$ cat src/rtl/tri_assignment_pipe.sv
// Applies one of AND/OR/XOR/ADD per lane and presents the result combinationally,
// registered once, and through a DEPTH-stage valid-tagged pipeline with a beat counter.
module tri_assignment_pipe #(
    parameter int WIDTH    = 8,
    parameter int CHANNELS = 2,
    parameter int DEPTH    = 3
) (
    input  logic                      clk,
    input  logic                      rst,
    input  logic                      in_valid,
    input  logic [1:0]                op,
    input  logic [CHANNELS*WIDTH-1:0] a,
    input  logic [CHANNELS*WIDTH-1:0] b,
    output logic [CHANNELS*WIDTH-1:0] c1,
    output logic [CHANNELS*WIDTH-1:0] c2,
    output logic                      c2_valid,
    output logic [CHANNELS*WIDTH-1:0] c3,
    output logic [CHANNELS-1:0]       c3_carry,
    output logic                      c3_valid,
    output logic [15:0]               done_cnt
);

    localparam int LW = CHANNELS * WIDTH;

    logic [LW-1:0]       f_next;
    logic [CHANNELS-1:0] carry_next;

    // Each lane has its own adder so carries never cross lane boundaries.
    genvar gi;
    generate
        for (gi = 0; gi < CHANNELS; gi++) begin : g_lane
            logic [WIDTH-1:0] a_lane;
            logic [WIDTH-1:0] b_lane;
            logic [WIDTH:0]   sum_lane;
            logic [WIDTH-1:0] f_lane;
            logic             carry_lane;

            assign a_lane   = a[gi*WIDTH +: WIDTH];
            assign b_lane   = b[gi*WIDTH +: WIDTH];
            assign sum_lane = {1'b0, a_lane} + {1'b0, b_lane};

            always_comb begin
                f_lane     = '0;
                carry_lane = 1'b0;
                case (op)
                    2'd0: f_lane = a_lane & b_lane;
                    2'd1: f_lane = a_lane | b_lane;
                    2'd2: f_lane = a_lane ^ b_lane;
                    default: begin
                        f_lane     = sum_lane[WIDTH-1:0];
                        carry_lane = sum_lane[WIDTH];
                    end
                endcase
            end

            assign f_next[gi*WIDTH +: WIDTH] = f_lane;
            assign carry_next[gi]            = carry_lane;
        end
    endgenerate

    assign c1 = f_next;

    logic [LW-1:0] c2_reg;
    logic          c2_valid_reg;

    always_ff @(posedge clk) begin
        if (rst) begin
            c2_reg       <= '0;
            c2_valid_reg <= 1'b0;
        end else begin
            c2_valid_reg <= in_valid;
            if (in_valid) begin
                c2_reg <= f_next;
            end
        end
    end

    assign c2       = c2_reg;
    assign c2_valid = c2_valid_reg;

    logic [LW-1:0]       data_reg  [DEPTH];
    logic [CHANNELS-1:0] carry_reg [DEPTH];
    logic [DEPTH-1:0]    valid_reg;

    // Free-running shift register: invalid slots enter as zeroed bubbles.
    always_ff @(posedge clk) begin
        if (rst) begin
            for (int s = 0; s < DEPTH; s++) begin
                data_reg[s]  <= '0;
                carry_reg[s] <= '0;
            end
            valid_reg <= '0;
        end else begin
            data_reg[0]  <= in_valid ? f_next : '0;
            carry_reg[0] <= in_valid ? carry_next : '0;
            valid_reg[0] <= in_valid;
            for (int s = 1; s < DEPTH; s++) begin
                data_reg[s]  <= data_reg[s-1];
                carry_reg[s] <= carry_reg[s-1];
                valid_reg[s] <= valid_reg[s-1];
            end
        end
    end

    assign c3       = data_reg[DEPTH-1];
    assign c3_carry = carry_reg[DEPTH-1];
    assign c3_valid = valid_reg[DEPTH-1];

    logic [15:0] done_cnt_reg;

    always_ff @(posedge clk) begin
        if (rst) begin
            done_cnt_reg <= '0;
        end else if (c3_valid && (done_cnt_reg != 16'hFFFF)) begin
            done_cnt_reg <= done_cnt_reg + 16'd1;
        end
    end

    assign done_cnt = done_cnt_reg;

endmodule

$ cat config.mk
export PLATFORM = ihp-sg13g2
export DESIGN_NAME = tri_assignment_pipe
export DESIGN_NICKNAME = d
export VERILOG_FILES = /design/src/rtl/tri_assignment_pipe.sv
export SDC_FILE = /design/constraint.sdc
export NUM_CORES = 1
export LEC_CHECK = 0
export ABC_AREA = 1
export BUFFER_PORTS_ARGS = -buffer_cell sg13g2_buf_4
export CORE_AREA = 17 17 147 150
export DETAILED_ROUTE_END_ITERATION = 10
export DIE_AREA = 0 0 164 167
export PLACE_DENSITY = 0.73
export SETUP_SLACK_MARGIN = 0.15
export SLEW_MARGIN = 25
export SYNTH_ARGS = -nofsm -noshare
export SYNTH_HDL_FRONTEND = slang
export SYNTH_SLANG_ARGS = --single-unit
$ cat constraint.sdc
create_clock -name clk -period 2.4 [get_ports clk]
set_input_delay 0.12 -clock clk [delete_from_list [all_inputs] [get_ports clk]]
set_output_delay 0.12 -clock clk [all_outputs]
set_load 0.05 [all_outputs]
==> results of run 1 <==
## critical path: stages, from the launching register on
cell and delay, ns:
dfrbpq_1 0.22, nand2_2 0.08, nor2b_2 0.08, nand2_2 0.07, nor2_2 0.10, inv_2 0.05, nor4_2 0.15, nand3_1 0.16
nand2_2 0.09, buf_1 0.16, nor2_1 0.08, nor3_1 0.12
## layer usage
layer | GRT usage [%] | share of wire [%]
Metal4 | 0 | 1.6
Metal5 | 0 | 0.12
Metal3 | 10.8 | 46
Metal2 | 15.8 | 53
## worst max path at each step
stage / startpoint / endpoint / slack, ns / cells past startpoint
after floorplan: a[2] / c2[6] / 0.95 / 14
after global placement: b[1] / c2[7] / 1.10 / 18
after detailed placement: done_cnt[1] / done_cnt[1] / 0.92 / 11
after CTS: done_cnt[1] / done_cnt[1] / 0.91 / 11
after global routing: done_cnt[1] / done_cnt[1] / 0.79 / 11
final: done_cnt[0] / done_cnt[1] / 0.89 / 11
## cell families (layout without fill, tap and decap cells)
kind of cell / count (synthesis) / count (layout)
and+or+nand+nor: 216 / 216
DFF: 89 / 89
buffers and inverters: 79 / 197
AOI/OAI and AO/OA: 58 / 58
xor gates and xnor gates: 6 / 6
other: 1 / 89
## Yosys cell counts (all sizes together)
library cell / instances
a21o: 13
a21oi: 14
a22oi: 9
and2: 2
buf: 29
dfrbpq: 89
inv: 50
nand2: 83
nand2b: 2
nand3: 19
nand4: 6
nor2: 40
nor2b: 47
nor3: 13
nor4: 2
o21ai: 22
or2: 2
tiehi: 1
xnor2: 1
xor2: 5
## per-stage QoR
step / instance area, sq um / hold WS, ns / worst slack (ns)
global route: 9910 / 0.0736 / 0.790
global placement: 9430 / 0.248 / 1.10
finish: 9910 / 0.0746 / 0.894
detailed placement: 9430 / 0.248 / 0.920
floorplan: 8020 / 0.239 / 0.947
CTS: 9910 / 0.0579 / 0.907
## where the power goes
part / switching (mW) / internal, mW / total [mW]
registers: 0.0122 / 2.07 / 2.08
clock network: 0.347 / 0.511 / 0.858
logic: 0.233 / 0.141 / 0.374
total: 0.592 / 2.72 / 3.31
## area by class of cell
| type | count | area, sq um |
|---|---|---|
| clock buffers | 17 | 392 |
| repair buffers | 123 | 1670 |
| fillers | 888 | 6740 |
| tie cells | 89 | 646 |
| inverters | 50 | 274 |
| clock inverters | 7 | 38.1 |
| flip-flops and latches | 89 | 4360 |
| multi-input cells | 280 | 2530 |
==> impl_results.md, run 1 <==
* Status: finished, violations left
* Failing checks: fanout limit
* Clock insertion delay at the later pin of the skew report at roughly 0.33 ns
* Wire length on Metal2 at ~6700 um
* Num CTS Buffers at 17
* Simple-gate share of the synthesized area at 24.9%
* Worst-path maximum fanout at 7
* Top Ports at between 100 and 150
* Largest net degree at the start of global routing at 17
* Total power at ~3.3 mW
* Core footprint at 0.0167 sq mm
* Fin Clk Skew at 0.00351 ns
* GRT Residual Overflow at 0
* Post-Route WL at roughly 13000 um
* Postcts setup bufs at 0
* Most frequent cells in the layout: buf_4, dfrbpq_1, tiehi
* DR WL/cell at 19.4 um
* Synthesized instance count at 449
* Mean number of vias per cell at 4.95
* Clock Tree Root: buf_4
* Multiplexer share of the synthesized area at 0%
* Area added between synthesis and finish at 34.3%
* Hold endpoint: carry_reg[0][1]
* Synthesized area per cell at 16.4 sq um
* Post-Layout Cell Count at 655
* Number of synthesized register bits at roughly 90
* Clock Path Buffers at 2
* Max-fanout violation count at 1
* Pwr/cell area at between 300 and 400 mW/mm^2
* Worst vdd ir at 0.00527 V
* Max reg flops at between 40 and 50
* Worst-Margin Slew at ~0.34 ns
* GR Util All Layers at about 6.5%
* Crit path required time at roughly 2.6 ns
* GP Congestion at between 0.5 and 0.6
* Die height at 167 um
* Xor/xnor share of the synthesized area at 1.18%
* Cell accounting for the most synthesized area: dfrbpq_1
* Core Util, Final at approximately three fifths
* Tap Count at 0
* Initial core utilization at between 40% and 50%
* Hold Path Cell Cnt at 4
* Sink Count at between 80 and 90
* Global-route wire length before repair at roughly 21000 um
* Drt drc at 0
* Die Area at 0.0274 sq mm
* Syn. warnings at 3
* Count of port buffers added during placement at between 100 and 150
* Compound-Gate Fraction of Synth Area at between 8 and 9%
* Vias at approximately 3200
* Hold Path Origin: a[15]
* Min-Delay Path Class: primary input to register
* Top cells by area, synth: dfrbpq_1, nand2_1, nor2b_1
* Final Hold Vio Count at 0
* Reg clk slew, reported paths at approximately 0.030 ns
* Largest family of logic cells by synthesized area: simple AND/OR/NAND/NOR gates
* Detailed Route Iter0 Violations at 137
* Distinct cells, synth at 28
* Metal4 wire length at 204 um
* Drt pass-1 iters at 4
* Final #Nets at slightly below 700
* Detail Placement HPWL at 10500 um
* CP Launch Type: register
* Pins Over Slew Limit at 0
* Setup TNS at 0 ns
* Share of cells above drive strength 1 at 22.3%
* CP endpoint kind: register
* Worst EP arrival at 1.70 ns
* Post-layout minimum cycle time at 1.51 ns
* Placed cells at ~630
* Vias in the first global route at 3382
* H-tree depth at 4
* Hold buffer count at CTS at 3
* Fmax at between 600 and 700 MHz
* FP Rows at 34
* Cts repair resizes at 0
* Post-route ant nets at 0
* Reg2reg start: done_cnt[0]
* Synth Cell Area at between 0.007 and 0.008 sq mm
* Unrepaired setup endpoints after global routing: no
* Metal3 WL at just under 6000 um
* Worst setup path class: register to register
* Max_slew headroom at 86.5%
* Leakage dissipation at 483 nW
* Initial antenna violation count at 0
* Critical R2R Capture: done_cnt[1]
* Final worst-path cycle share at a little over three fifths
* Register area share after synthesis at a little under 60%
* CTS tree: done
* Max-cap violations at 0
* R2R Setup Slk at just under 0.9 ns
* Most common cell after layout, fill and taps aside: buf_4
* Die X at between 150 and 200 um
* Top-area cell type share of the netlist area at 59.1%
* Number of antenna diodes at 0
* Worst r2r path cells at 11
* Final setup fails at 0
No activity file was read; power rests on OpenSTA's default activity.
==> run 2: changes to the inputs <==
Settings changed: PLACE_DENSITY 0.73 to 0.75.
Clock period 2.4 ns to 1.3 ns, I/O delays scaled along.
==> run 2 against run 1 <==
Critical endpoint is now done_cnt[8]. Non-clock buffer count increased by 81. Critical path type unchanged. Largest power group unchanged. First-iteration DRC count decreased by 10%. Sequential cell count unchanged. Via count increased by 11%. Cell count increased by 14%. Clock power increased by 96%. Clock skew about the same. Sequential share of layout area decreased by 4.1 points. Count of clock-buffer cells in the layout increased by 8. Fmax increased by 9.8%. Design area increased by 11%. Highest routed layer is now Metal4. The run ends with fanout limit, setup timing unresolved. Worst hold slack got worse by 0.047 ns. Largest cell class unchanged.
==> impl_results.md, run 2 (synthesized netlist as in run 1, its figures left out) <==
* Status: finished, violations left
* Failing checks: fanout limit, setup timing
* Initial core utilization at 44.3%
* Crit path required time at between 1.5 and 2 ns
* Worst EP arrival at 1.58 ns
* Worst setup path class: register to register
* Reg2reg start: done_cnt[0]
* Clock insertion delay at the later pin of the skew report at approximately 0.33 ns
* Post-route ant nets at 0
* DR WL/cell at roughly 20 um
* Post-Layout Cell Count at about 740
* Sink Count at 89
* Fmax at between 700 and 800 MHz
* R2R Setup Slk at -0.07 ns
* Max_slew headroom at approximately 87%
* CP peak stage delay at 0.19 ns
* Largest net degree at the start of global routing at 17
* Detail Placement HPWL at 10600 um
* Mean number of vias per cell at 4.84
* H-tree depth at 4
* Leakage dissipation at 442 nW
* Unrepaired setup endpoints after global routing: yes
* Die X at between 150 and 200 um
* CP cell instances: nand2_2, nor2b_2, nand2_2, nor2_2, inv_2, nor4_2, nand3_1, nand2_2, buf_2, buf_2, nor2_2, nor2_1, nor3_1
* Initial antenna violation count at 0
* Clock Path Buffers at 2
* Fin worst setup slack at -0.0723 ns
* FP Rows at 34
* Final #Nets at between 700 and 800
* Setup TNS at -0.626 ns
* Top Ports at approximately 110
* Hold endpoint: data_reg[0][8]
* Num CTS Buffers at 17
* Total power at around 6.3 mW
* Final Cell Area at around 0.011 sq mm
* Worst r2r path cells at 13
* CP endpoint kind: register
* Max reg flops at between 40 and 50
* Worst-Margin Slew at 0.322 ns
* Vias in the first global route at 3530
* Detailed Route Iter0 Violations at roughly 120
* Most common cell after layout, fill and taps aside: buf_4
* Tap Count at 0
* CTS tree: done
* Max-fanout violation count at 1
* Die Area at 0.0274 sq mm
* Pins Over Slew Limit at 0
* Pwr/cell area at about 580 mW/mm^2
* Placed cells at between 600 and 700
* Most frequent cells in the layout: buf_4, buf_1, tiehi
* Core footprint at roughly 0.017 sq mm
* CP most frequent cell: nand2_2
* Filler instances at about 800
* CP startpoint: done_cnt[0]
* Count of port buffers added during placement at around 100
* Buffers & Inverters on Critical Path at 3
* Critical R2R Capture: done_cnt[8]
* Drt pass-1 iters at 4
* Post-layout minimum cycle time at between 1 and 1.5 ns
* Fin Clk Skew at about 0.0040 ns
* CP max stage cell: dfrbpq_2
* Core Util, Final at approximately 66%
* Vias at about 3600
* Die height at between 150 and 200 um
* Hold Path Origin: in_valid
* Family with the most delay on the worst path: simple AND/OR/NAND/NOR gates
* Area added between synthesis and finish at 48.6%
* Post-Route WL at roughly 15000 um
* Min-Delay Path Class: primary input to register
* Share of cells above drive strength 1 at 27.8%
* Worst vdd ir at about 0.008 V
* Final Hold Vio Count at 0
* Worst-path maximum fanout at 4
* Hold Path Cell Cnt at 5
* GRT Residual Overflow at 0
* Clock Tree Root: buf_4
* Reg clk slew, reported paths at 0.03 ns
* GR Util All Layers at 7.12%
* Number of antenna diodes at 0
* Max-cap violations at 0
* Final worst-path cycle share at 106%
* GP Congestion at 0.564
* CP Launch Type: register
* DP Area at 0.00952 sq mm
* Drt drc at 0
* Global-route wire length before repair at between 20000 and 25000 um
* Final setup fails at 13
## run 2: cell count changes in the layout (fill, tap and decap cells not counted), sizes merged
| cell | change |
|---|---|
| dlygate4sd2 | +1 |
| buf | +87 |
| dlygate4sd3 | +1 |
## run 2: area by class of cell
type,count,area (sq um),area share (%)
flip-flops and latches,89,4370,39.8
multi-input cells,280,2690,24.5
repair buffers,204,2500,22.8
tie cells,89,646,5.89
clock buffers,25,450,4.10
inverters,50,279,2.55
clock inverters,7,38.1,0.347
## run 2: tightest hold or removal path, stage by stage
cell	delay, ns
buf_4	0.06
inv_1	0.03
nor2_1	0.08
nand2_1	0.05
inv_1	0.04
## run 2: what timing repair did
item,in CTS,in global routing
cloned,0,0
endpoints found under the setup margin,17,22
setup buffers,47,28
hold buffers,4,1
endpoints found under the hold margin,4,1
gates resized for setup,15,47
pin swaps,16,26
## run 2: metal layers
| metal | track usage (%) | wire length [um] |
|---|---|---|
| Metal2 | 18.9 | 8220 |
| Metal3 | 10.4 | 5840 |
| Metal4 | 0 | 622 |
| Metal5 | 0 | 0 |
## run 2: how the worst max path moves through the flow
stage                   end  slack [ns]  depth (start not counted)
6_report        done_cnt[8]       -0.07                         13
2_1_floorplan         c2[6]        -0.1                         14
3_3_place_gp   done_cnt[11]        0.06                         13
3_5_place_dp   done_cnt[13]      0.0002                         13
5_1_grt        done_cnt[13]       -0.15                         13
4_1_cts         done_cnt[3]        0.03                         11
## run 2: where the power goes
group          internal, mW  switching [mW]  total [mW]
Sequential             3.82          0.0216        3.84
Clock                  1.01           0.672        1.68
Combinational         0.327           0.464       0.791
Total                  5.16            1.16        6.32
## run 2: stage by stage
stage	hold slack [ns]	setup slack, ns
finish	0.0277	-0.0723
floorplan	0.184	-0.0981
global placement	0.218	0.0558
CTS	0.00115	0.0341
global route	0.0356	-0.153
detailed placement	0.217	0.000223
==> run 3: changes to the inputs <==
Settings changed: CTS_CLUSTER_SIZE set to 4, REMOVE_ABC_BUFFERS set to 1.
==> run 3 against run 2 <==
The flow still finishes with violations (fanout limit, setup timing). Design area fell by 1.6%. Fmax rose by 1.1%. Total power fell by 1.4%. Cell count fell by 2.4%. Combinational power fell by 2%. First-iteration DRC count rose by 41%. Non-clock buffer count fell by 10. Global-route usage fell by 0.094 points. Critical endpoint is now done_cnt[10].
==> impl_results.md, run 3 (synthesized netlist as in run 1, its figures left out) <==
* CTS tree: done
* Clock insertion delay at the later pin of the skew report at ~0.33 ns
* Sw Ratio at between 10% and 20%
* Sink Count at 89
* Sequential cell fraction of total power at 61.7%
* GR Util All Layers at between 7 and 8%
* Tap Count at 0
* Fmax at 737 MHz
* Reg clk slew, reported paths at around 0.04 ns
* CP endpoint kind: register
* Worst setup path class: register to register
* Count of port buffers added during placement at about 100
* Clock Tree Root: buf_4
* Failing checks: fanout limit, setup timing
* Top Ports at 105
* Drt drc at 0
* Final worst-path cycle share at 104%
* Worst-Margin Slew at approximately 0.24 ns
* GRT Residual Overflow at 0
* Metal3 WL at slightly below 6000 um
* Detailed Route Iter0 Violations at around 170
* Fin Clk Skew at about 0.0038 ns
* Global-route wire length before repair at 22000 um
* Status: finished, violations left
* Final #Nets at between 700 and 800
* Vias in the first global route at approximately 3500
* H-tree depth at 4
* Switching power at between 1 and 1.5 mW
* Drt pass-1 iters at 4
* Die Area at approximately 0.027 sq mm
* Pins Over Slew Limit at 0
* Die height at 167 um
* Worst EP arrival at around 1.6 ns
* DR WL/cell at between 20 and 25 um
* Most frequent cells in the layout: buf_4, tiehi, dfrbpq_1
* Final Hold Vio Count at 0
* Die X at around 160 um
* Mean number of vias per cell at between 4 and 5
* Share of cells above drive strength 1 at between 20% and 30%
* Int Pwr at 5.08 mW
* Area added between synthesis and finish at 46.3%
* Clock share of power at between 20% and 30%
* Largest net degree at the start of global routing at 17
* Reg area at 0.00437 sq mm
* Post-route ant nets at 0
* Vias at 3569
* Max-fanout violation count at 1
* CP Launch Type: register
* Wire length on Metal2 at about 8300 um
* Max reg flops at between 40 and 50
* Leakage dissipation at 443 nW
* Filler instances at between 800 and 900
* Worst vdd ir at approximately 0.0084 V
* Pwr/cell area at between 500 and 600 mW/mm^2
* GP Congestion at 0.562
* Most common cell after layout, fill and taps aside: buf_4
* Number of antenna diodes at 0
* Clock Path Buffers at 2
* Fin worst setup slack at -0.0570 ns
* Detail Placement HPWL at between 10000 and 15000 um
* Initial core utilization at between 40% and 50%
* Unrepaired setup endpoints after global routing: yes
* Crit path required time at 1.51 ns
* Post-Route WL at about 15000 um
* Final setup fails at 13
* Core footprint at ~0.017 sq mm
* Initial antenna violation count at 0
* Post-layout minimum cycle time at around 1.4 ns
* Multi-input gate area at approximately 0.0027 sq mm
* Metal4 wire length at between 600 and 700 um
* FP Rows at 34
* Min-Delay Path Class: primary input to register
* Combinational share of power at roughly an eighth
* Max_slew headroom at approximately 90%
* Worst-path maximum fanout at 6
* Num CTS Buffers at 17
* Dpl ws at -0.0155 ns
* Max-cap violations at 0
* Core Util, Final at around two thirds
-- run 3: changes by cell type in the layout (fill, tap and decap cells not counted), sizes merged --
| cell | before | now |
|---|---|---|
| dlygate4sd3 | 4 | 2 |
| buf | 224 | 208 |
-- run 3: metal layers --
layer / part of all wire [%] / global-route usage, %
Metal5: 0 / 0
Metal4: 4.3 / 0
Metal3: 40 / 10.5
Metal2: 56 / 18.4
-- run 3: cell type report --
cell class                 count  share of cell area (%)
multi-input combinational    280                    25.1
sequential                    89                    40.4
clock buffer                  17                    3.63
clock inverter                 7                   0.353
inverter                      50                    2.57
tie                           89                    5.98
timing repair buffer         194                    21.9
-- run 3: timing repair --
item | CTS | global route
setup buffers | 29 | 34
hold buffers | 3 | 0
endpoints found under the setup margin | 18 | 23
hold endpoints to repair | 5 | 0
resized for setup | 26 | 40
pin swaps | 18 | 30
cloned | 0 | 0
-- run 3: path summary, 6_finish.rpt --
check             cells past startpoint  slack, ns            from         endpoint
setup / recovery                      9      -0.06    done_cnt[10]     done_cnt[10]
hold / removal                        3       0.02        in_valid            c2[3]
setup reg to reg                      9      -0.06    done_cnt[10]     done_cnt[10]
hold reg to reg                       1       0.26  data_reg[0][5]  data_reg[0][21]
-- run 3: power by group through the flow --
stage                     logic, mW  clock network, mW  registers [mW]
after detailed placement      0.688                  0            3.88
final                         0.775               1.61            3.84
after floorplan               0.322                  0            3.96
after global placement        0.672                  0            3.88
after global routing          0.833               1.77            3.85
after CTS                     0.722               1.66            3.84
-- run 3: metrics by stage --
| stage | TNS (ns) | total power [mW] | hold slack, ns | area (sq um) | instances |
|---|---|---|---|---|---|
| 2_1_floorplan | -0.717 | 4.28 | 0.118 | 7810 | 508 |
| 3_3_place_gp | 0 | 4.55 | 0.235 | 9490 | 636 |
| 3_5_place_dp | -0.0256 | 4.57 | 0.234 | 9490 | 636 |
| 4_1_cts | 0 | 6.22 | 0.000322 | 10300 | 692 |
| 5_1_grt | -1.96 | 6.45 | 0.00161 | 10800 | 726 |
| 6_report | -0.403 | 6.23 | 0.0177 | 10800 | 726 |
-- run 3: worst max-delay path, cell delays in order, from the launching register on --
cell and delay [ns]:
dfrbpq_1 0.23, nand4_1 0.20, nor4_2 0.19, nand3_1 0.14, nand2_2 0.12, buf_2 0.11
nor2b_2 0.04, buf_4 0.09, a21oi_2 0.07, nor3_2 0.05
